Note: the PDK is modified. The flow below ran on IHP SG13G2 with a modified .lib file, in which the cells' delays, pin capacitances and power were randomly rescaled. The results are therefore not those of the original IHP SG13G2. The other PDK files (.lef, .gds, wire RC) are unchanged.

<file path="config.mk">
export PLATFORM = ihp-sg13g2
export DESIGN_NAME = digital_tube
export DESIGN_NICKNAME = d
export VERILOG_FILES = /design/src/rtl/digital_tube_pkg.sv /design/src/rtl/digital_tube_hex_to_seg.sv /design/src/rtl/digital_tube.sv
export SDC_FILE = /design/constraint.sdc
export NUM_CORES = 1
export LEC_CHECK = 0
export ABC_AREA = 1
export BUFFER_PORTS_ARGS = -buffer_cell sg13g2_buf_2
export CORE_ASPECT_RATIO = 0.75
export CORE_MARGIN = 20
export CORE_UTILIZATION = 49
export CTS_CLUSTER_DIAMETER = 100
export DETAILED_ROUTE_END_ITERATION = 16
export LIB_FILES = /design/modified/sg13g2_stdcell_typ_1p20V_25C.lib
export PLACE_DENSITY = 0.73
export SYNTH_ARGS = -nofsm -noshare
export SYNTH_HDL_FRONTEND = slang
export SYNTH_SLANG_ARGS = --single-unit
</file>
<file path="constraint.sdc">
create_clock -name clk -period 1.2 [get_ports clk]
set_clock_uncertainty 0.05 [all_clocks]
set_input_delay 0 -clock clk [delete_from_list [all_inputs] [get_ports clk]]
set_output_delay 0 -clock clk [all_outputs]
set_load 0.05 [all_outputs]
</file>
<file path="src/rtl/digital_tube_pkg.sv">
// Shared constants for the two-group hex tube driver: active-low glyphs,
// blanking patterns and the register map.
package digital_tube_pkg;

    // Segment order {dp,g,f,e,d,c,b,a}, active-low, dp held off
    localparam logic [7:0] SEG_HEX_0 = 8'hC0;
    localparam logic [7:0] SEG_HEX_1 = 8'hF9;
    localparam logic [7:0] SEG_HEX_2 = 8'hA4;
    localparam logic [7:0] SEG_HEX_3 = 8'hB0;
    localparam logic [7:0] SEG_HEX_4 = 8'h99;
    localparam logic [7:0] SEG_HEX_5 = 8'h92;
    localparam logic [7:0] SEG_HEX_6 = 8'h82;
    localparam logic [7:0] SEG_HEX_7 = 8'hF8;
    localparam logic [7:0] SEG_HEX_8 = 8'h80;
    localparam logic [7:0] SEG_HEX_9 = 8'h90;
    localparam logic [7:0] SEG_HEX_A = 8'h88;
    localparam logic [7:0] SEG_HEX_B = 8'h83;
    localparam logic [7:0] SEG_HEX_C = 8'hC6;
    localparam logic [7:0] SEG_HEX_D = 8'hA1;
    localparam logic [7:0] SEG_HEX_E = 8'h86;
    localparam logic [7:0] SEG_HEX_F = 8'h8E;

    localparam logic [7:0] SEG_BLANK = 8'hFF;
    localparam logic [3:0] SEL_BLANK = 4'hF;

    localparam logic ADDR_DATA = 1'b0;
    localparam logic ADDR_CTRL = 1'b1;

endpackage

</file>
<file path="src/rtl/digital_tube_hex_to_seg.sv">
// Combinational nibble-to-glyph decoder for one tube group.
module hex_to_seg
    import digital_tube_pkg::*;
(
    input  logic [3:0] nibble,
    output logic [7:0] seg
);

    always_comb begin
        seg = SEG_BLANK;
        case (nibble)
            4'h0: seg = SEG_HEX_0;
            4'h1: seg = SEG_HEX_1;
            4'h2: seg = SEG_HEX_2;
            4'h3: seg = SEG_HEX_3;
            4'h4: seg = SEG_HEX_4;
            4'h5: seg = SEG_HEX_5;
            4'h6: seg = SEG_HEX_6;
            4'h7: seg = SEG_HEX_7;
            4'h8: seg = SEG_HEX_8;
            4'h9: seg = SEG_HEX_9;
            4'hA: seg = SEG_HEX_A;
            4'hB: seg = SEG_HEX_B;
            4'hC: seg = SEG_HEX_C;
            4'hD: seg = SEG_HEX_D;
            4'hE: seg = SEG_HEX_E;
            4'hF: seg = SEG_HEX_F;
            default: seg = SEG_BLANK;
        endcase
    end

endmodule

</file>
<file path="src/rtl/digital_tube.sv">
// Bus-writable 8-digit hex display driver: DATA/CTRL registers, a scan
// divider and a 2-bit digit index multiplexing two 4-digit tube groups.
module digital_tube
    import digital_tube_pkg::*;
#(
    parameter int SCAN_DIV = 50000
) (
    input  logic        clk,
    input  logic        reset,
    input  logic        Addr,
    input  logic        WE,
    input  logic [3:0]  BE,
    input  logic [31:0] DIn,
    output logic [31:0] DOut,
    output logic [3:0]  Sel0,
    output logic [7:0]  Seg0,
    output logic [3:0]  Sel1,
    output logic [7:0]  Seg1
);

    localparam int CNT_W = $clog2(SCAN_DIV);
    localparam logic [CNT_W-1:0] CNT_MAX = CNT_W'(SCAN_DIV - 1);

    logic [31:0]      data_reg, data_next;
    logic             en_reg, en_next;
    logic [CNT_W-1:0] cnt_reg, cnt_next;
    logic [1:0]       idx_reg, idx_next;
    logic [3:0]       sel_reg, sel_next;
    logic [7:0]       seg0_reg, seg0_next;
    logic [7:0]       seg1_reg, seg1_next;
    logic [3:0]       nibble0, nibble1;
    logic [7:0]       glyph0, glyph1;
    logic             data_wr, ctrl_wr;

    assign data_wr = WE && (Addr == ADDR_DATA);
    assign ctrl_wr = WE && (Addr == ADDR_CTRL);

    genvar gi;
    generate
        for (gi = 0; gi < 4; gi++) begin : g_byte
            assign data_next[8*gi +: 8] = (data_wr && BE[gi]) ? DIn[8*gi +: 8]
                                                              : data_reg[8*gi +: 8];
        end
    endgenerate

    assign en_next = (ctrl_wr && BE[0]) ? DIn[0] : en_reg;

    always_comb begin
        cnt_next = cnt_reg + 1'b1;
        idx_next = idx_reg;
        if (cnt_reg == CNT_MAX) begin
            cnt_next = '0;
            idx_next = idx_reg + 2'd1;
        end
    end

    // Glyphs come from the post-write value so a write landing on an index
    // step is already reflected in the registered outputs of that edge.
    assign nibble0 = data_next[{idx_next, 2'b00} +: 4];
    assign nibble1 = data_next[{1'b1, idx_next, 2'b00} +: 4];

    hex_to_seg u_hex0 (.nibble(nibble0), .seg(glyph0));
    hex_to_seg u_hex1 (.nibble(nibble1), .seg(glyph1));

    always_comb begin
        sel_next  = SEL_BLANK;
        seg0_next = SEG_BLANK;
        seg1_next = SEG_BLANK;
        if (en_next) begin
            sel_next[idx_next] = 1'b0;
            seg0_next          = glyph0;
            seg1_next          = glyph1;
        end
    end

    always_ff @(posedge clk or negedge reset) begin
        if (!reset) begin
            data_reg <= '0;
            en_reg   <= 1'b0;
            cnt_reg  <= '0;
            idx_reg  <= '0;
            sel_reg  <= SEL_BLANK;
            seg0_reg <= SEG_BLANK;
            seg1_reg <= SEG_BLANK;
        end else begin
            data_reg <= data_next;
            en_reg   <= en_next;
            cnt_reg  <= cnt_next;
            idx_reg  <= idx_next;
            sel_reg  <= sel_next;
            seg0_reg <= seg0_next;
            seg1_reg <= seg1_next;
        end
    end

    assign DOut = (Addr == ADDR_CTRL) ? {31'b0, en_reg} : data_reg;
    assign Sel0 = sel_reg;
    assign Sel1 = sel_reg;
    assign Seg0 = seg0_reg;
    assign Seg1 = seg1_reg;

endmodule
</file>
<file path="ihp-sg13g2_excerpts/config.mk">
# Some lines of ihp-sg13g2/config.mk
# A value set with ?= is a default, which the design's own settings replace.
export DONT_USE_CELLS += \
sg13g2_lgcp_1 \
sg13g2_sighold \
sg13g2_slgcp_1 \
sg13g2_dfrbp_2
export IO_PLACER_V ?= Metal2
export IO_PLACER_H ?= Metal3
export MIN_ROUTING_LAYER    ?= Metal2
export MAX_ROUTING_LAYER    ?= Metal5
</file>
<file path="ihp-sg13g2_excerpts/tech.lef">
# Some lines of ihp-sg13g2/lef/sg13g2_tech.lef
LAYER Metal1
  TYPE ROUTING ;
  DIRECTION HORIZONTAL ;
  PITCH 0.42 ;
  WIDTH 0.16 ;
END Metal1
LAYER Metal2
  TYPE ROUTING ;
  DIRECTION VERTICAL ;
  PITCH 0.48 ;
  WIDTH 0.20 ;
END Metal2
LAYER Metal3
  TYPE ROUTING ;
  DIRECTION HORIZONTAL ;
  PITCH 0.42 ;
  WIDTH 0.20 ;
END Metal3
LAYER Metal4
  TYPE ROUTING ;
  DIRECTION VERTICAL ;
  PITCH 0.48 ;
  WIDTH 0.20 ;
END Metal4
LAYER Metal5
  TYPE ROUTING ;
  DIRECTION HORIZONTAL ;
  PITCH 0.42 ;
  WIDTH 0.20 ;
END Metal5
# Some lines of ihp-sg13g2/lef/sg13g2_stdcell.lef
SITE CoreSite
  CLASS CORE ;
  SIZE 0.48 BY 3.78 ;
END CoreSite
</file>
<file path="ihp-sg13g2_excerpts/setRC.tcl">
# Some lines of ihp-sg13g2/setRC.tcl
# Resistance in kohm and capacitance in pF, per um of wire. Final timing uses extracted values instead.
set_layer_rc -layer Metal2 -resistance 2.53519E-03 -capacitance 1.69121E-04
set_layer_rc -layer Metal3 -resistance 1.54329E-03 -capacitance 1.82832E-04
set_layer_rc -layer Metal4 -resistance 6.31424E-04 -capacitance 1.66454E-04
set_layer_rc -layer Metal5 -resistance 6.84051E-04 -capacitance 8.57431E-05
set_wire_rc -signal -resistance 2.07259E-03 -capacitance 1.73072E-04
set_wire_rc -clock -resistance 2.48603E-03 -capacitance 1.44812E-04
</file>
<file path="ihp-sg13g2_excerpts/modified/cells.lib">
/* modified .lib (not the original values) */
/* An excerpt, not the whole library; the values are the modified ones that the flow read. Cells:
   for some kinds of gate, the type with the most total area after synthesis of the first run. It
   also covers part of the worst setup path after layout of the first run. Some of that path's arcs
   have their delay table, with only the index points near the path's slews and loads. Where several
   tables fit an arc's edges, the slowest sets its delay; tables that set no delay on this path are
   left out. The other tables are samples, cut to their first index points. Everything else is left
   out. */
/* /design/modified/sg13g2_stdcell_typ_1p20V_25C.lib (modified) */
library (sg13g2_stdcell_typ_1p20V_25C) {
  delay_model : table_lookup;
  capacitive_load_unit (1,pf);
  leakage_power_unit : "1pW";
  time_unit : "1ns";
  voltage_unit : "1V";
  nom_voltage : 1.2;
  power_lut_template (POWER_7x7ds1) {
    variable_1 : input_transition_time;
    variable_2 : total_output_net_capacitance;
  }
  lu_table_template (TIMING_DELAY_7x7ds1) {
    variable_1 : input_net_transition;
    variable_2 : total_output_net_capacitance;
  }
  power_lut_template (passive_POWER_7x1ds1) {
    variable_1 : input_transition_time;
  }
  cell (sg13g2_a21oi_1) {
    area : 9.072;
    cell_leakage_power : 103.029;
    pin (Y) {
      direction : "output";
      function : "!((A1*A2)+B1)";
      max_capacitance : 0.3;
      timing () {
        related_pin : "B1";
        timing_sense : negative_unate;
        timing_type : combinational;
        when : "(A1 * !A2)";
        cell_rise (TIMING_DELAY_7x7ds1) {
          index_1 ("0.0186, 0.0966");
          index_2 ("0.001, 0.0234");
          values ( \
            "0.035844, 0.144084", \
            "0.0578941, 0.172626" \
          );
        }
      }
    }
    pin (A1) {
      direction : "input";
      capacitance : 0.00259197;
    }
    pin (A2) {
      direction : "input";
      capacitance : 0.00262256;
    }
    pin (B1) {
      direction : "input";
      capacitance : 0.00247533;
    }
  }
  cell (sg13g2_and3_1) {
    area : 12.7008;
    cell_leakage_power : 121.729;
    pin (X) {
      direction : "output";
      function : "(A*B*C)";
      max_capacitance : 0.3;
      timing () {
        related_pin : "A";
        timing_sense : positive_unate;
        timing_type : combinational;
        cell_rise (TIMING_DELAY_7x7ds1) {
          index_1 ("0.0186, 0.0966");
          index_2 ("0.001, 0.0234");
          values ( \
            "0.0979914, 0.180404", \
            "0.132653, 0.215622" \
          );
        }
      }
    }
    pin (A) {
      direction : "input";
      capacitance : 0.00205393;
    }
    pin (B) {
      direction : "input";
      capacitance : 0.00203667;
    }
    pin (C) {
      direction : "input";
      capacitance : 0.00204321;
    }
  }
  cell (sg13g2_buf_1) {
    area : 7.2576;
    cell_leakage_power : 119.142;
    pin (X) {
      direction : "output";
      function : "A";
      max_capacitance : 0.3;
      timing () {
        related_pin : "A";
        timing_sense : positive_unate;
        timing_type : combinational;
        cell_rise (TIMING_DELAY_7x7ds1) {
          index_1 ("0.0966, 0.174");
          index_2 ("0.001, 0.0234");
          values ( \
            "0.118653, 0.213396", \
            "0.148417, 0.244214" \
          );
        }
      }
    }
    pin (A) {
      direction : "input";
      capacitance : 0.00162964;
    }
  }
  cell (sg13g2_dfrbpq_1) {
    area : 48.9888;
    cell_leakage_power : 500.306;
    pin (Q) {
      direction : "output";
      function : "IQ";
      max_capacitance : 0.3;
      timing () {
        related_pin : "CLK";
        timing_sense : non_unate;
        timing_type : rising_edge;
        cell_rise (TIMING_DELAY_7x7ds1) {
          index_1 ("0.0186, 0.0966");
          index_2 ("0.001, 0.0234, 0.039");
          values ( \
            "0.134428, 0.190538, 0.22779", \
            "0.166739, 0.223344, 0.260695" \
          );
        }
      }
    }
    pin (CLK) {
      direction : "input";
      capacitance : 0.00202187;
      internal_power () {
        rise_power (passive_POWER_7x1ds1) {
          index_1 ("0.0186, 0.0966");
          values ( \
            "0.0154655, 0.0149247" \
          );
        }
      }
    }
    pin (D) {
      direction : "input";
      capacitance : 0.00103632;
    }
    pin (RESET_B) {
      direction : "input";
      capacitance : 0.00371326;
    }
    ff (IQ,IQN) {
      clear : "RESET_B'";
      clocked_on : "CLK";
      next_state : "D";
    }
  }
  cell (sg13g2_inv_1) {
    area : 5.4432;
    cell_leakage_power : 58.593;
    pin (Y) {
      direction : "output";
      function : "!(A)";
      max_capacitance : 0.3;
      internal_power () {
        related_pin : "A";
        rise_power (POWER_7x7ds1) {
          index_1 ("0.0186, 0.0966");
          index_2 ("0.001, 0.0234, 0.039");
          values ( \
            "0.00224719, 0.00288974, 0.00288091", \
            "0.00224652, 0.00253206, 0.00264551" \
          );
        }
      }
    }
    pin (A) {
      direction : "input";
      capacitance : 0.00200722;
    }
  }
  cell (sg13g2_inv_2) {
    area : 7.2576;
    pin (Y) {
      direction : "output";
      function : "!(A)";
      max_capacitance : 0.6;
      timing () {
        related_pin : "A";
        timing_sense : negative_unate;
        timing_type : combinational;
        cell_fall (TIMING_DELAY_7x7ds1) {
          index_1 ("0.0186, 0.0966");
          index_2 ("0.001, 0.0468");
          values ( \
            "0.0145344, 0.0602002", \
            "0.0287432, 0.0984892" \
          );
        }
      }
    }
    pin (A) {
      direction : "input";
      capacitance : 0.00397242;
    }
  }
  cell (sg13g2_mux2_1) {
    area : 18.144;
    cell_leakage_power : 251.266;
    pin (X) {
      direction : "output";
      function : "(!S*A0)+(S*A1)";
      max_capacitance : 0.3;
      timing () {
        related_pin : "A0";
        timing_sense : positive_unate;
        timing_type : combinational;
        cell_rise (TIMING_DELAY_7x7ds1) {
          index_1 ("0.0186, 0.0966");
          index_2 ("0.001, 0.0234");
          values ( \
            "0.0692086, 0.131073", \
            "0.100319, 0.162475" \
          );
        }
      }
    }
    pin (A0) {
      direction : "input";
      capacitance : 0.00266933;
    }
    pin (A1) {
      direction : "input";
      capacitance : 0.00276923;
    }
    pin (S) {
      direction : "input";
      capacitance : 0.0048483;
    }
  }
  cell (sg13g2_nand2_1) {
    area : 7.2576;
    cell_leakage_power : 83.683;
    pin (Y) {
      direction : "output";
      function : "!(A*B)";
      max_capacitance : 0.3;
    }
    pin (A) {
      direction : "input";
      capacitance : 0.00256848;
    }
    pin (B) {
      direction : "input";
      capacitance : 0.00265053;
    }
  }
  cell (sg13g2_nand2_2) {
    area : 10.8864;
    pin (Y) {
      direction : "output";
      function : "!(A*B)";
      max_capacitance : 0.6;
      timing () {
        related_pin : "B";
        timing_sense : negative_unate;
        timing_type : combinational;
        cell_fall (TIMING_DELAY_7x7ds1) {
          index_1 ("0.0186, 0.0966, 0.174");
          index_2 ("0.001, 0.0468, 0.078");
          values ( \
            "0.0379, 0.150499, 0.225635", \
            "0.0648117, 0.192273, 0.268218", \
            "0.0799207, 0.227924, 0.30731" \
          );
        }
      }
    }
    pin (A) {
      direction : "input";
      capacitance : 0.00497654;
    }
    pin (B) {
      direction : "input";
      capacitance : 0.00508469;
    }
  }
  cell (sg13g2_nor2b_1) {
    area : 9.072;
    cell_leakage_power : 178.453;
    pin (Y) {
      direction : "output";
      function : "!(A+!B_N)";
      max_capacitance : 0.3;
      timing () {
        related_pin : "B_N";
        timing_sense : positive_unate;
        timing_type : combinational;
        cell_rise (TIMING_DELAY_7x7ds1) {
          index_1 ("0.0186, 0.0966");
          index_2 ("0.001, 0.0234");
          values ( \
            "0.0575125, 0.162559", \
            "0.0843432, 0.189588" \
          );
        }
      }
      internal_power () {
        related_pin : "B_N";
        rise_power (POWER_7x7ds1) {
          index_1 ("0.0186, 0.0966");
          index_2 ("0.001, 0.0234, 0.039");
          values ( \
            "0.00536998, 0.00557584, 0.00556114", \
            "0.00524736, 0.00551086, 0.00562616" \
          );
        }
      }
    }
    pin (A) {
      direction : "input";
      capacitance : 0.00251419;
    }
    pin (B_N) {
      direction : "input";
      capacitance : 0.0019487;
    }
  }
  cell (sg13g2_tiehi) {
    area : 7.2576;
    cell_leakage_power : 62.7114;
    pin (L_HI) {
      direction : "output";
      function : "1";
    }
  }
  cell (sg13g2_xnor2_1) {
    area : 14.5152;
    cell_leakage_power : 259.04;
    pin (Y) {
      direction : "output";
      function : "!(A^B)";
      max_capacitance : 0.3;
      timing () {
        related_pin : "A";
        timing_sense : non_unate;
        timing_type : combinational;
        cell_rise (TIMING_DELAY_7x7ds1) {
          index_1 ("0.0186, 0.0966, 0.174");
          index_2 ("0.001, 0.0234");
          values ( \
            "0.0805062, 0.275894", \
            "0.121268, 0.323503", \
            "0.14659, 0.364623" \
          );
        }
      }
    }
    pin (A) {
      direction : "input";
      capacitance : 0.00562179;
    }
    pin (B) {
      direction : "input";
      capacitance : 0.00508831;
    }
  }
}
</file>
(results with the modified .lib)
# Cells and area after synthesis of the first run, for the excerpt's cell types
[synth_cells_by_type] cell="dfrbpq_1" count=69 area_um2=3380.2
[synth_cells_by_type] cell="nor2b_1" count=79 area_um2=716.7
[synth_cells_by_type] cell="inv_1" count=89 area_um2=484.4
[synth_cells_by_type] cell="a21oi_1" count=42 area_um2=381.0
[synth_cells_by_type] cell="nand2_1" count=15 area_um2=108.9
[synth_cells_by_type] cell="nand2_2" count=10 area_um2=108.9
[synth_cells_by_type] cell="xnor2_1" count=7 area_um2=101.6
[synth_cells_by_type] cell="buf_1" count=11 area_um2=79.8
[synth_cells_by_type] cell="inv_2" count=3 area_um2=21.8
[synth_cells_by_type] cell="mux2_1" count=1 area_um2=18.1
[synth_cells_by_type] cell="and3_1" count=1 area_um2=12.7
[synth_cells_by_type] cell="tiehi" count=1 area_um2=7.3
[synth_cells_by_type] cell="other types (13)" count=145 area_um2=1362.6
[synth_cells_by_type] cell="all cells" count=473 area_um2=6784.0

# Slew, load and delay along the final worst setup path of the first run
# Extracted parasitics: loads include the wires, and delays are computed at the effective capacitance, not at the whole load.
[layout_launch] kind="register -> register" launch_clock_arrival_ns=0.4386
[layout_arcs] cell="dfrbpq_1" pins="CLK -> Q" edges="rise -> rise" wire_delay_in_ns=0.0000 input_slew_ns=0.0483 output_load_pF=0.0100 arc_delay_ns=0.1693 out_arrival_ns=0.6079
[layout_arcs] cell="inv_2" pins="A -> Y" edges="rise -> fall" wire_delay_in_ns=0.0001 input_slew_ns=0.0431 output_load_pF=0.0118 arc_delay_ns=0.0315 out_arrival_ns=0.6395
[layout_arcs] cell="nor2_2" pins="B -> Y" edges="fall -> rise" wire_delay_in_ns=0.0001 input_slew_ns=0.0230 output_load_pF=0.0095 arc_delay_ns=0.0467 out_arrival_ns=0.6864
[layout_arcs] cell="nand2_2" pins="A -> Y" edges="rise -> fall" wire_delay_in_ns=0.0001 input_slew_ns=0.0454 output_load_pF=0.0113 arc_delay_ns=0.0667 out_arrival_ns=0.7532
[layout_arcs] cell="nor3_2" pins="A -> Y" edges="fall -> rise" wire_delay_in_ns=0.0001 input_slew_ns=0.0544 output_load_pF=0.0126 arc_delay_ns=0.1068 out_arrival_ns=0.8602
[layout_arcs] cell="nand2_2" pins="B -> Y" edges="rise -> fall" wire_delay_in_ns=0.0001 input_slew_ns=0.0912 output_load_pF=0.0140 arc_delay_ns=0.0988 out_arrival_ns=0.9591
[layout_arcs] cell="nor2_2" pins="A -> Y" edges="fall -> rise" wire_delay_in_ns=0.0002 input_slew_ns=0.0873 output_load_pF=0.0151 arc_delay_ns=0.0847 out_arrival_ns=1.0440
[layout_arcs] cell="nor2_2" pins="B -> Y" edges="rise -> fall" wire_delay_in_ns=0.0002 input_slew_ns=0.0661 output_load_pF=0.0065 arc_delay_ns=0.0330 out_arrival_ns=1.0771
[layout_arcs] cell="nor2_2" pins="B -> Y" edges="fall -> rise" wire_delay_in_ns=0.0000 input_slew_ns=0.0280 output_load_pF=0.0280 arc_delay_ns=0.0932 out_arrival_ns=1.1704
[layout_arcs] cell="buf_1" pins="A -> X" edges="rise -> rise" wire_delay_in_ns=0.0003 input_slew_ns=0.1032 output_load_pF=0.0050 arc_delay_ns=0.1381 out_arrival_ns=1.3088
[layout_arcs] cell="nor3_1" pins="C -> Y" edges="rise -> fall" wire_delay_in_ns=0.0000 input_slew_ns=0.0468 output_load_pF=0.0055 arc_delay_ns=0.0351 out_arrival_ns=1.3440
[layout_arcs] cell="nor3_2" pins="C -> Y" edges="fall -> rise" wire_delay_in_ns=0.0000 input_slew_ns=0.0372 output_load_pF=0.0293 arc_delay_ns=0.1445 out_arrival_ns=1.4885
[layout_arcs] cell="buf_1" pins="A -> X" edges="rise -> rise" wire_delay_in_ns=0.0001 input_slew_ns=0.1692 output_load_pF=0.0050 arc_delay_ns=0.1635 out_arrival_ns=1.6520
[layout_arcs] cell="nor3_1" pins="A -> Y" edges="rise -> fall" wire_delay_in_ns=0.0000 input_slew_ns=0.0503 output_load_pF=0.0052 arc_delay_ns=0.0410 out_arrival_ns=1.6931
[layout_arcs] cell="a21oi_1" pins="B1 -> Y" edges="fall -> rise" wire_delay_in_ns=0.0001 input_slew_ns=0.0432 output_load_pF=0.0037 arc_delay_ns=0.0559 out_arrival_ns=1.7490
[layout_arcs] cell="nor2b_1" pins="B_N -> Y" edges="rise -> rise" wire_delay_in_ns=0.0000 input_slew_ns=0.0498 output_load_pF=0.0020 arc_delay_ns=0.0730 out_arrival_ns=1.8220
[layout_capture] t_arrival_ns=1.8220 t_required_ns=1.4919 setup_slack_ns=-0.3302

(results with the modified .lib)
==> flow_metrics.py, run 1 <==
metrics = {
    "timing": {
        "drv_fanout": 1,
        "fin_tns_setup_ns": -5.07,
        "post-route-period-util_pct": 128,
        "min_period_ns": 1.53,
        "rsz0062_at_grt": "yes",
        "finalMaxSlewViolations": 0,
        "crit_path_setup_slack_layout_ns": -0.330,
        "timing.slew.headroom_pct": 89.2,
        "fin_hold_ws_ns": 0.0101,
        "final-setup-viol-count": 22,
        "timing.fmax_ghz": 0.654,
        "tightest_pin_transition_ns": 0.272,
        "timing.final.hold_violations": 0,
    },
    "setup_path": {
        "crit_path_top_delay_cell": "sg13g2_dfrbpq_1",
        "cp_num_buf_inv": 3,
        "critical_path_s_top_delay_family": "simple AND/OR/NAND/NOR gates",
        "timing.critical_path.mode_cell": "sg13g2_nor2_2",
        "crit_chain": "inv_2, nor2_2, nand2_2, nor3_2, nand2_2, nor2_2, nor2_2, nor2_2, buf_1, nor3_1, nor3_2, buf_1, nor3_1, a21oi_1, nor2b_1",
        "worst-setup-path-type": "reg -> reg",
        "end_kind": "flop",
        "worst_ep_required_time_ns": 1.49,
        "setup_slack_reg_to_reg_ns": -0.33,
        "timing.critical_path.from_type": "flop",
        "timing.critical_path.slowest_cell_delay_ns": 0.17,
        "path_max_fanout": 6,
        "worst-endpoint-arrival_ns": 1.82,
    },
    "die": {
        "core.rowCount": 26,
        "pin_count": 96,
        "core_region_area_um2": 13300,
        "floorplan.die_area_um2": 25000,
        "die_width_um": 176,
        "well_tap_count": 0,
        "initial_utilization_pct": 51.0,
        "die_h_um": 142,
    },
    "pwr": {
        "power_per_cell_area_nw_per_um2": 818,
        "worst_ir_drop_vdd_mv": 7.67,
        "power.leakage_nw": 318,
    },
    "clock_network": {
        "cts_buffer_depth": 2,
        "tritoncts_num_sinks": 69,
        "clkTransAtPathRegs_ns": 0.05,
        "worst_skew_pair.late_latency_ns": 0.44,
        "cts_root_buffer": "sg13g2_buf_4",
        "cts_tree": "built",
        "num_cts_buffers": 17,
        "cts-htree-levels": 4,
    },
    "synthesis": {
        "mappedNetlistArea_um2": 6780,
        "synth.yosys.seq_area_share_pct": 49.8,
        "postSynthRegisterBits": 69,
        "synthesis.yosys.warnings": 1,
        "postSynthAreaPerCell_um2": 14.3,
        "yosys.area.top_type": "sg13g2_dfrbpq_1",
        "synth_most_common_cell": "sg13g2_inv_1",
        "syn-instance-count": 473,
        "synth_common_cells": "sg13g2_inv_1 (89), sg13g2_nor2b_1 (79), sg13g2_nor2_1 (73)",
        "synth_top_cells_by_area": "sg13g2_dfrbpq_1 (50%), sg13g2_nor2b_1 (11%), sg13g2_nor2_1 (7.8%)",
        "ys_dominant_reg_cell": "sg13g2_dfrbpq_1",
        "synth_cell_types": 25,
        "yosys.area.top_type_share_pct": 49.8,
    },
    "detailed_routing": {
        "drt.antenna.violating_nets": 0,
        "via_per_inst": 5.24,
        "metal3RoutedLength_um": 7940,
        "detail_route.wl_per_cell_um": 22.9,
        "via_count": 3928,
        "drt-initial-drc-count": 190,
        "wl_metal2_um": 8640,
        "finalWirelength_um": 17200,
        "metal4_wirelength_um": 576,
        "drt_pass1_iterations": 5,
        "post_detailed_route_drc_marker_count": 0,
    },
    "placement": {
        "number_of_buffers_added_on_ports": 93,
        "dp_worst_setup_slack_ns": -0.246,
        "dp.final_hpwl_um": 12500,
        "routabilityCongestion": 0.552,
        "post-place-cells": 663,
        "placed_cell_area_um2": 8410,
    },
    "global_routing": {
        "grt.overflow.total": 0,
        "globalRouteTotalUtil_pct": 9.06,
        "grt_max_degree": 17,
        "grt_first_pass_wirelength_um": 25500,
        "antenna_violations_before_repair": 0,
        "grt_pass1_vias": 3930,
    },
    "final_layout": {
        "drive_above_1_share_pct": 29.2,
        "post_layout_nonfiller_instances": 750,
        "fillers": 584,
        "antenna_cells": 0,
        "flip_flop_count_of_the_largest_register_all_copies_and_words_added": 32,
        "finalNetCount": 781,
        "area_growth_pct": 46.2,
        "fin_area_um2": 9920,
    },
    "outcome": {
        "outcome": "complete, but fails checks",
        "failing_checks": "max-fanout violations, negative setup slack",
    },
    "hold_path": {
        "timing.hold.worst.class": "in -> reg",
    },
    "flow_run": {
        "drv.max_cap_violation_count": 0,
    },
}
==> layout by cell type, fill, tap and decap left out, types with 2 or more instances in the layout <==
cell                  count
sg13g2_nor2b_2            6
sg13g2_a21oi_1           40
sg13g2_buf_1            103
sg13g2_nand2_1            6
sg13g2_xnor2_1            7
sg13g2_nand2_2           19
sg13g2_nor2_1            58
sg13g2_nor3_2            27
sg13g2_buf_2            110
sg13g2_dlygate4sd3_1     45
sg13g2_dfrbpq_1          68
sg13g2_nor2_2            19
sg13g2_buf_8             21
sg13g2_nor3_1            23
sg13g2_inv_2             11
sg13g2_tiehi              2
sg13g2_dlygate4sd2_1      2
sg13g2_a21oi_2            3
sg13g2_inv_1             92
sg13g2_nor2b_1           77
sg13g2_nor4_1             3
==> per-layer routing <==
metal   part of all wire (%)  GRT usage, %  vias up
Metal5                     0             0        -
Metal4                   3.4         0.112        0
Metal3                    46          15.3      125
Metal2                    50          21.7     1763
Metal1                     -             -     2040
==> worst register-to-register path: stages, from the launching register on <==
cell and delay, ns:
sg13g2_dfrbpq_1 0.17, sg13g2_inv_2 0.03, sg13g2_nor2_2 0.05, sg13g2_nand2_2 0.07, sg13g2_nor3_2 0.11, sg13g2_nand2_2 0.10
sg13g2_nor2_2 0.08, sg13g2_nor2_2 0.03, sg13g2_nor2_2 0.09, sg13g2_buf_1 0.14, sg13g2_nor3_1 0.04, sg13g2_nor3_2 0.14
sg13g2_buf_1 0.16, sg13g2_nor3_1 0.04, sg13g2_a21oi_1 0.06, sg13g2_nor2b_1 0.07
==> cells by family after synthesis <==
kind of cell | Yosys count | share of synthesized area [%]
AO/OA/AOI/OAI | 44 | 5.99
XOR/XNOR | 8 | 1.71
buffers and inverters | 110 | 10.2
flip-flops | 69 | 49.8
multiplexers | 1 | 0.267
other | 1 | 0.107
AND/OR/NAND/NOR | 240 | 31.9
==> timing repair <==
action,CTS,global route
hold buffers,47,0
pin swaps,11,17
setup buffers,6,7
gates resized for setup,18,29
endpoints found under the setup margin,21,42
hold endpoints to repair,49,0
==> final cells by class <==
type	count	area, um^2	share of cell area [%]
Sequential cell	69	3380	34.1
Multi-Input combinational cell	293	2910	29.3
Timing Repair Buffer	265	2630	26.5
Inverter	93	532	5.36
Clock buffer	17	392	3.95
Clock inverter	11	59.9	0.604
Tie cell	2	14.5	0.146
==> through the flow <==
step,power [mW],utilization [%]
CTS,8.10,73.2
finish,8.11,74.5
global route,8.34,74.5
floorplan,5.94,-
global placement,6.39,63.2
detailed placement,6.42,63.2
==> where the power goes <==
part | switching, mW | internal (mW) | total (mW)
registers | 0.0681 | 4.86 | 4.93
logic | 0.913 | 0.698 | 1.61
clock network | 0.542 | 1.03 | 1.57
==> path summary, 6_finish.rpt <==
check	from	to	depth (start not counted)
worst max-delay path	cnt_reg[14]	Seg0[3]	15
worst min-delay path	BE[1]	data_reg[13]	6
min in group asynchronous	reset	Seg0[6]	3
worst min register to register	cnt_reg[15]	cnt_reg[15]	3
max in group asynchronous	reset	data_reg[27]	4
worst max register to register	cnt_reg[14]	Seg0[3]	15
Power figures use the tool's default switching activity.
==> run 2: changes to the inputs <==
- ABC_AREA: 1 -> unset
- CORE_UTILIZATION: 49 -> 56
- PLACE_DENSITY: 0.73 -> 0.78
- clock period: 1.2 -> 1.9 ns (I/O delays scaled with it)
(results with the modified .lib)
==> run 2 against run 1 <==
Against the previous run:
- the flow still finishes with violations (max-fanout violations, negative setup slack)
- highest routed layer is now Metal5
- sequential power is 37% lower
- clock power is 38% lower
- routed wire length is 2.4% higher
- combinational power is 30% lower
==> flow_metrics.py, run 2 <==
metrics = {
    "setup_path": {
        "worst_ep_required_time_ns": 2.18,
        "worst-endpoint-arrival_ns": 2.30,
        "worst-r2r-cell-count": 12,
        "timing.critical_path.mode_cell": "sg13g2_buf_2",
        "crit_chain": "and4_1, nand4_1, buf_2, buf_1, o21ai_1, a21oi_1, or4_1, buf_2, buf_2, nor2_2, o21ai_1, a221oi_1",
        "critical_path_s_top_delay_family": "simple AND/OR/NAND/NOR gates",
        "r2r-end": "Seg1[5]",
        "timing.critical_path.from_type": "flop",
        "end_kind": "flop",
        "setup_slack_reg_to_reg_ns": -0.12,
        "timing.critical_path.slowest_cell_delay_ns": 0.29,
        "path_max_fanout": 4,
        "endpoint": "Seg1[5]",
        "path_depth": 12,
        "cp_num_buf_inv": 4,
        "crit_path_top_delay_cell": "sg13g2_or4_1",
        "startpoint": "cnt_reg[9]",
        "rr_startpoint": "cnt_reg[9]",
        "worst-setup-path-type": "reg -> reg",
    },
    "clock_network": {
        "clkTransAtPathRegs_ns": 0.05,
        "cts-htree-levels": 4,
        "num_cts_buffers": 17,
        "tritoncts_num_sinks": 69,
        "cts_tree": "built",
        "cts_buffer_depth": 2,
        "cts_root_buffer": "sg13g2_buf_4",
        "worst_skew_pair.late_latency_ns": 0.45,
    },
    "global_routing": {
        "grt_first_pass_wirelength_um": 26700,
        "globalRouteTotalUtil_pct": 9.37,
        "grt_max_degree": 17,
        "grt.overflow.total": 0,
        "grt_pass1_vias": 4138,
        "antenna_violations_before_repair": 0,
    },
    "die": {
        "core_region_area_um2": 13400,
        "core.rowCount": 26,
        "well_tap_count": 0,
        "initial_utilization_pct": 58.2,
        "die_width_um": 176,
        "pin_count": 96,
        "floorplan.die_area_um2": 25000,
        "die_h_um": 142,
    },
    "timing": {
        "min_period_ns": 2.02,
        "crit_path_setup_slack_layout_ns": -0.116,
        "timing.fmax_ghz": 0.496,
        "finalMaxSlewViolations": 0,
        "timing.slew.headroom_pct": 88.5,
        "tightest_pin_transition_ns": 0.287,
        "timing.final.hold_violations": 0,
        "fin_tns_setup_ns": -0.730,
        "fin_hold_ws_ns": 0.0369,
        "rsz0062_at_grt": "yes",
        "drv_fanout": 1,
        "final-setup-viol-count": 11,
        "post-route-period-util_pct": 106,
    },
    "final_layout": {
        "antenna_cells": 0,
        "most-common-layout-cells": "sg13g2_buf_2 (105), sg13g2_buf_1 (75), sg13g2_dfrbpq_1 (68)",
        "mostFrequentLayoutCell": "sg13g2_buf_2",
        "finalNetCount": 713,
        "drive_above_1_share_pct": 21.3,
        "utilization_pct": 76.8,
        "flip_flop_count_of_the_largest_register_all_copies_and_words_added": 32,
        "post_layout_nonfiller_instances": 682,
        "fin_area_um2": 10200,
        "area_growth_pct": 31.9,
    },
    "placement": {
        "dp.final_hpwl_um": 13100,
        "post-place-cells": 586,
        "dp_worst_setup_slack_ns": -0.104,
        "number_of_buffers_added_on_ports": 93,
        "routabilityCongestion": 0.560,
        "placed_cell_area_um2": 8680,
    },
    "outcome": {
        "outcome": "complete, but fails checks",
        "failing_checks": "max-fanout violations, negative setup slack",
    },
    "hold_path": {
        "timing.hold.worst.class": "in -> reg",
        "worst_hold_startpoint": "BE[1]",
    },
    "synthesis": {
        "synth.yosys.seq_area_share_pct": 43.5,
        "yosys.area.top_type": "sg13g2_dfrbpq_1",
        "ys_dominant_reg_cell": "sg13g2_dfrbpq_1",
        "yosys.area.top_type_share_pct": 43.5,
        "syn-instance-count": 463,
        "synth_most_common_cell": "sg13g2_dfrbpq_1",
        "synth_cell_types": 34,
        "mappedNetlistArea_um2": 7770,
        "postSynthRegisterBits": 69,
        "synthesis.yosys.warnings": 1,
        "postSynthAreaPerCell_um2": 16.8,
        "synth_common_cells": "sg13g2_dfrbpq_1 (69), sg13g2_inv_1 (46), sg13g2_mux2_1 (45)",
        "synth_top_cells_by_area": "sg13g2_dfrbpq_1 (44%), sg13g2_mux2_1 (11%), sg13g2_mux4_1 (4.4%)",
    },
    "pwr": {
        "worst_ir_drop_vdd_mv": 5.56,
        "power.leakage_nw": 293,
        "power_per_cell_area_nw_per_um2": 507,
        "report.power.total_mw": 5.20,
    },
    "detailed_routing": {
        "finalWirelength_um": 17600,
        "post_detailed_route_drc_marker_count": 0,
        "via_per_inst": 5.91,
        "via_count": 4029,
        "drt.antenna.violating_nets": 0,
        "drt-initial-drc-count": 218,
        "detail_route.wl_per_cell_um": 25.8,
        "drt_pass1_iterations": 4,
    },
    "flow_run": {
        "drv.max_cap_violation_count": 0,
    },
}
## run 2: changes by cell type in the layout (fill, tap and decap cells not counted), sizes merged, moves of 16 or more
| cell | previous run | this run |
|---|---|---|
| nor3 | 50 | 10 |
| buf | 235 | 204 |
| nor2 | 77 | 28 |
| mux2 | 1 | 45 |
| nor2b | 83 | 31 |
| a21oi | 43 | 26 |
| and2 | 0 | 21 |
| inv | 104 | 57 |
| nand3 | 0 | 23 |
| o21ai | 0 | 16 |
## run 2: power breakdown
group	internal, mW	total (mW)	switching (mW)
clock network	0.650	0.980	0.330
logic	0.517	1.12	0.604
registers	3.05	3.10	0.0454
total	4.22	5.20	0.979
## run 2: worst reg2reg max path: cells and delay by family, from the launching register on
family          cells  stage delay (ns)
compound gates      4             0.44
buf+inv             4             0.58
flops               1             0.16
simple gates        4             0.67
## run 2: how the worst min path moves through the flow
stage / endpoint / cells past startpoint / slack (ns)
floorplan: Seg0[0] / 0 / 0.03
global placement: data_reg[22] / 2 / 0.17
detailed placement: data_reg[15] / 2 / 0.17
CTS: data_reg[14] / 5 / 0.006
global route: data_reg[12] / 4 / 0.01
finish: data_reg[12] / 4 / 0.04
## run 2: logic make-up after synthesis
| kind of cell | Yosys count | synth area share (%) |
|---|---|---|
| compound gates | 61 | 8.27 |
| xor+xnor | 17 | 3.18 |
| buf+inv | 94 | 9.86 |
| flops | 69 | 43.5 |
| mux | 54 | 14.9 |
| other cells | 1 | 0.0934 |
| simple gates | 167 | 20.2 |
## run 2: repair_timing
action,4_1_cts,5_1_grt
pin swaps,8,18
setup endpoints to repair,14,13
endpoints found under the hold margin,51,1
hold buffers,50,1
resized for setup,9,23
setup buffers,9,9
## run 2: layout make-up
class | count | area (um^2)
multi-input combinational | 299 | 3670
fill | 562 | 3100
timing repair buffer | 238 | 2480
inverter | 46 | 250
sequential | 69 | 3380
tie | 2 | 14.5
clock inverter | 11 | 59.9
clock buffer | 17 | 392
## run 2: routing by layer
layer	wire [um]	part of all wire, %	vias up	GRT usage [%]
Metal1	-	-	2058	-
Metal2	9010	51	1841	23.3
Metal3	7860	45	127	15.0
Metal4	674	3.8	3	0.261
Metal5	16	0.091	-	0
==> run 3: changes to the inputs <==
- CTS_BUF_LIST: unset -> sg13g2_buf_8
(results with the modified .lib)
==> run 3 against run 2 <==
Against the previous run:
- the run still ends with max-fanout violations, negative setup slack unresolved
- total power fell by 0.94%
- non-clock buffer count down 16
- via count down 1.2%
- sequential power hardly changed
- flip-flop and latch count is the same
- setup slack worse by 0.0014 ns
- final cell count is 2.3% lower
- critical path type unchanged
- critical endpoint unchanged
==> flow_metrics.py, run 3 (synthesis gave the netlist of run 2 again) <==
metrics = {
    "final_layout": {
        "antenna_cells": 0,
        "most-common-layout-cells": "sg13g2_buf_2 (106), sg13g2_buf_1 (76), sg13g2_dfrbpq_1 (68)",
        "fin_area_um2": 9980,
        "mostFrequentLayoutCell": "sg13g2_buf_2",
        "area_growth_pct": 28.5,
        "drive_above_1_share_pct": 21.8,
        "finalNetCount": 697,
        "post_layout_nonfiller_instances": 666,
        "flip_flop_count_of_the_largest_register_all_copies_and_words_added": 32,
    },
    "pwr": {
        "power_per_cell_area_nw_per_um2": 516,
        "internal_power_mw": 4.18,
        "switching_share_pct": 18.8,
        "power_frac_comb_pct": 20.6,
        "sequential_share_of_power_pct": 60.2,
        "power_switching_mw": 0.967,
        "worst_ir_drop_vdd_mv": 6.22,
        "share_clk_of_total_power_pct": 19.2,
        "power.leakage_nw": 306,
    },
    "detailed_routing": {
        "finalWirelength_um": 17100,
        "drt.antenna.violating_nets": 0,
        "via_per_inst": 5.97,
        "post_detailed_route_drc_marker_count": 0,
        "drt_pass1_iterations": 5,
        "detail_route.wl_per_cell_um": 25.7,
        "via_count": 3979,
        "drt-initial-drc-count": 234,
    },
    "setup_path": {
        "worst-r2r-cell-count": 12,
        "worst-endpoint-arrival_ns": 2.15,
        "path_max_fanout": 4,
        "end_kind": "flop",
        "worst-setup-path-type": "reg -> reg",
        "timing.critical_path.from_type": "flop",
        "worst_ep_required_time_ns": 2.03,
    },
    "clock_network": {
        "num_cts_buffers": 17,
        "worst_skew_pair.late_latency_ns": 0.31,
        "clkTransAtPathRegs_ns": 0.04,
        "cts_tree": "built",
        "cts-htree-levels": 4,
        "tritoncts_num_sinks": 69,
        "cts_root_buffer": "sg13g2_buf_8",
        "cts_buffer_depth": 2,
    },
    "outcome": {
        "outcome": "complete, but fails checks",
        "failing_checks": "max-fanout violations, negative setup slack",
    },
    "die": {
        "core_region_area_um2": 13400,
        "die_h_um": 142,
        "pin_count": 96,
        "initial_utilization_pct": 58.2,
        "core.rowCount": 26,
        "well_tap_count": 0,
        "floorplan.die_area_um2": 25000,
        "die_width_um": 176,
    },
    "timing": {
        "timing.final.hold_violations": 0,
        "crit_path_setup_slack_layout_ns": -0.118,
        "drv_fanout": 1,
        "timing.slew.headroom_pct": 88.3,
        "timing.fmax_ghz": 0.496,
        "tightest_pin_transition_ns": 0.292,
        "post-route-period-util_pct": 106,
        "final-setup-viol-count": 14,
        "fin_hold_ws_ns": 0.0177,
        "finalMaxSlewViolations": 0,
        "rsz0062_at_grt": "yes",
        "min_period_ns": 2.02,
    },
    "global_routing": {
        "grt_first_pass_wirelength_um": 26200,
        "antenna_violations_before_repair": 0,
        "grt_pass1_vias": 4079,
        "grt.overflow.total": 0,
        "globalRouteTotalUtil_pct": 9.14,
        "grt_max_degree": 17,
    },
    "hold_path": {
        "timing.hold.worst.class": "in -> reg",
        "hold_path_depth": 4,
    },
    "flow_run": {
        "drv.max_cap_violation_count": 0,
    },
    "placement": {
        "dp_worst_setup_slack_ns": -0.104,
        "post-place-cells": 586,
        "number_of_buffers_added_on_ports": 93,
        "routabilityCongestion": 0.560,
        "placed_cell_area_um2": 8680,
        "dp.final_hpwl_um": 13100,
    },
}
run 3: what timing repair did:
| item | 4_1_cts | 5_1_grt |
|---|---|---|
| endpoints found under the hold margin | 37 | 0 |
| setup buffers | 9 | 10 |
| gates resized for setup | 9 | 22 |
| setup endpoints to repair | 14 | 13 |
| pin swaps | 7 | 19 |
| hold buffers | 34 | 0 |
run 3: metal layers:
metal | GRT usage [%] | vias up | routed length, um
Metal2 | 22.3 | 1796 | 8680
Metal1 | - | 2028 | -
Metal4 | 0.298 | 8 | 711
Metal3 | 14.9 | 147 | 7720
Metal5 | 0 | - | 18
run 3: cell type report:
type	count	area [um^2]
Sequential cell	69	3380
Clock inverter	11	59.9
Multi-Input combinational cell	299	3670
Inverter	46	250
Clock buffer	17	401
Timing Repair Buffer	222	2200
Fill cell	573	3370
Tie cell	2	14.5
run 3: final timing paths:
path	startpoint	endpoint	slack [ns]
max	cnt_reg[9]	Seg1[5]	-0.12
min	BE[2]	data_reg[20]	0.02
max reg2reg	cnt_reg[9]	Seg1[5]	-0.12
min reg2reg	data_reg[15]	data_reg[15]	0.25
max in group asynchronous	reset	cnt_reg[4]	0.70
min in group asynchronous	reset	data_reg[25]	0.41
run 3: per-stage QoR:
step	TNS [ns]	util (%)	power, mW
final	-0.798	74.8	5.15
after global routing	-2.06	74.8	5.29
after CTS	0	73.4	5.12
after detailed placement	-0.771	65.0	4.09
after global placement	0	65.0	4.07
after floorplan	0	-	3.83
run 3: power groups by stage:
stage                     Sequential, mW  Clock [mW]  Combinational, mW
after detailed placement            3.13           0              0.958
after global placement              3.13           0              0.938
after floorplan                     3.11           0              0.721
after global routing                3.11        1.05               1.13
after CTS                           3.10       0.998               1.02
final                               3.10       0.988               1.06
run 3: critical path, cell delays in order, from the launching register on:
cell             delay [ns]
sg13g2_dfrbpq_2        0.16
sg13g2_and4_1          0.20
sg13g2_nand4_1         0.12
sg13g2_buf_2           0.17
sg13g2_buf_1           0.11
sg13g2_o21ai_1         0.15
sg13g2_a21oi_1         0.07
sg13g2_or4_1           0.29
sg13g2_buf_2           0.17
sg13g2_buf_2           0.13
sg13g2_nor2_2          0.06
sg13g2_o21ai_1         0.09
sg13g2_a221oi_1        0.13
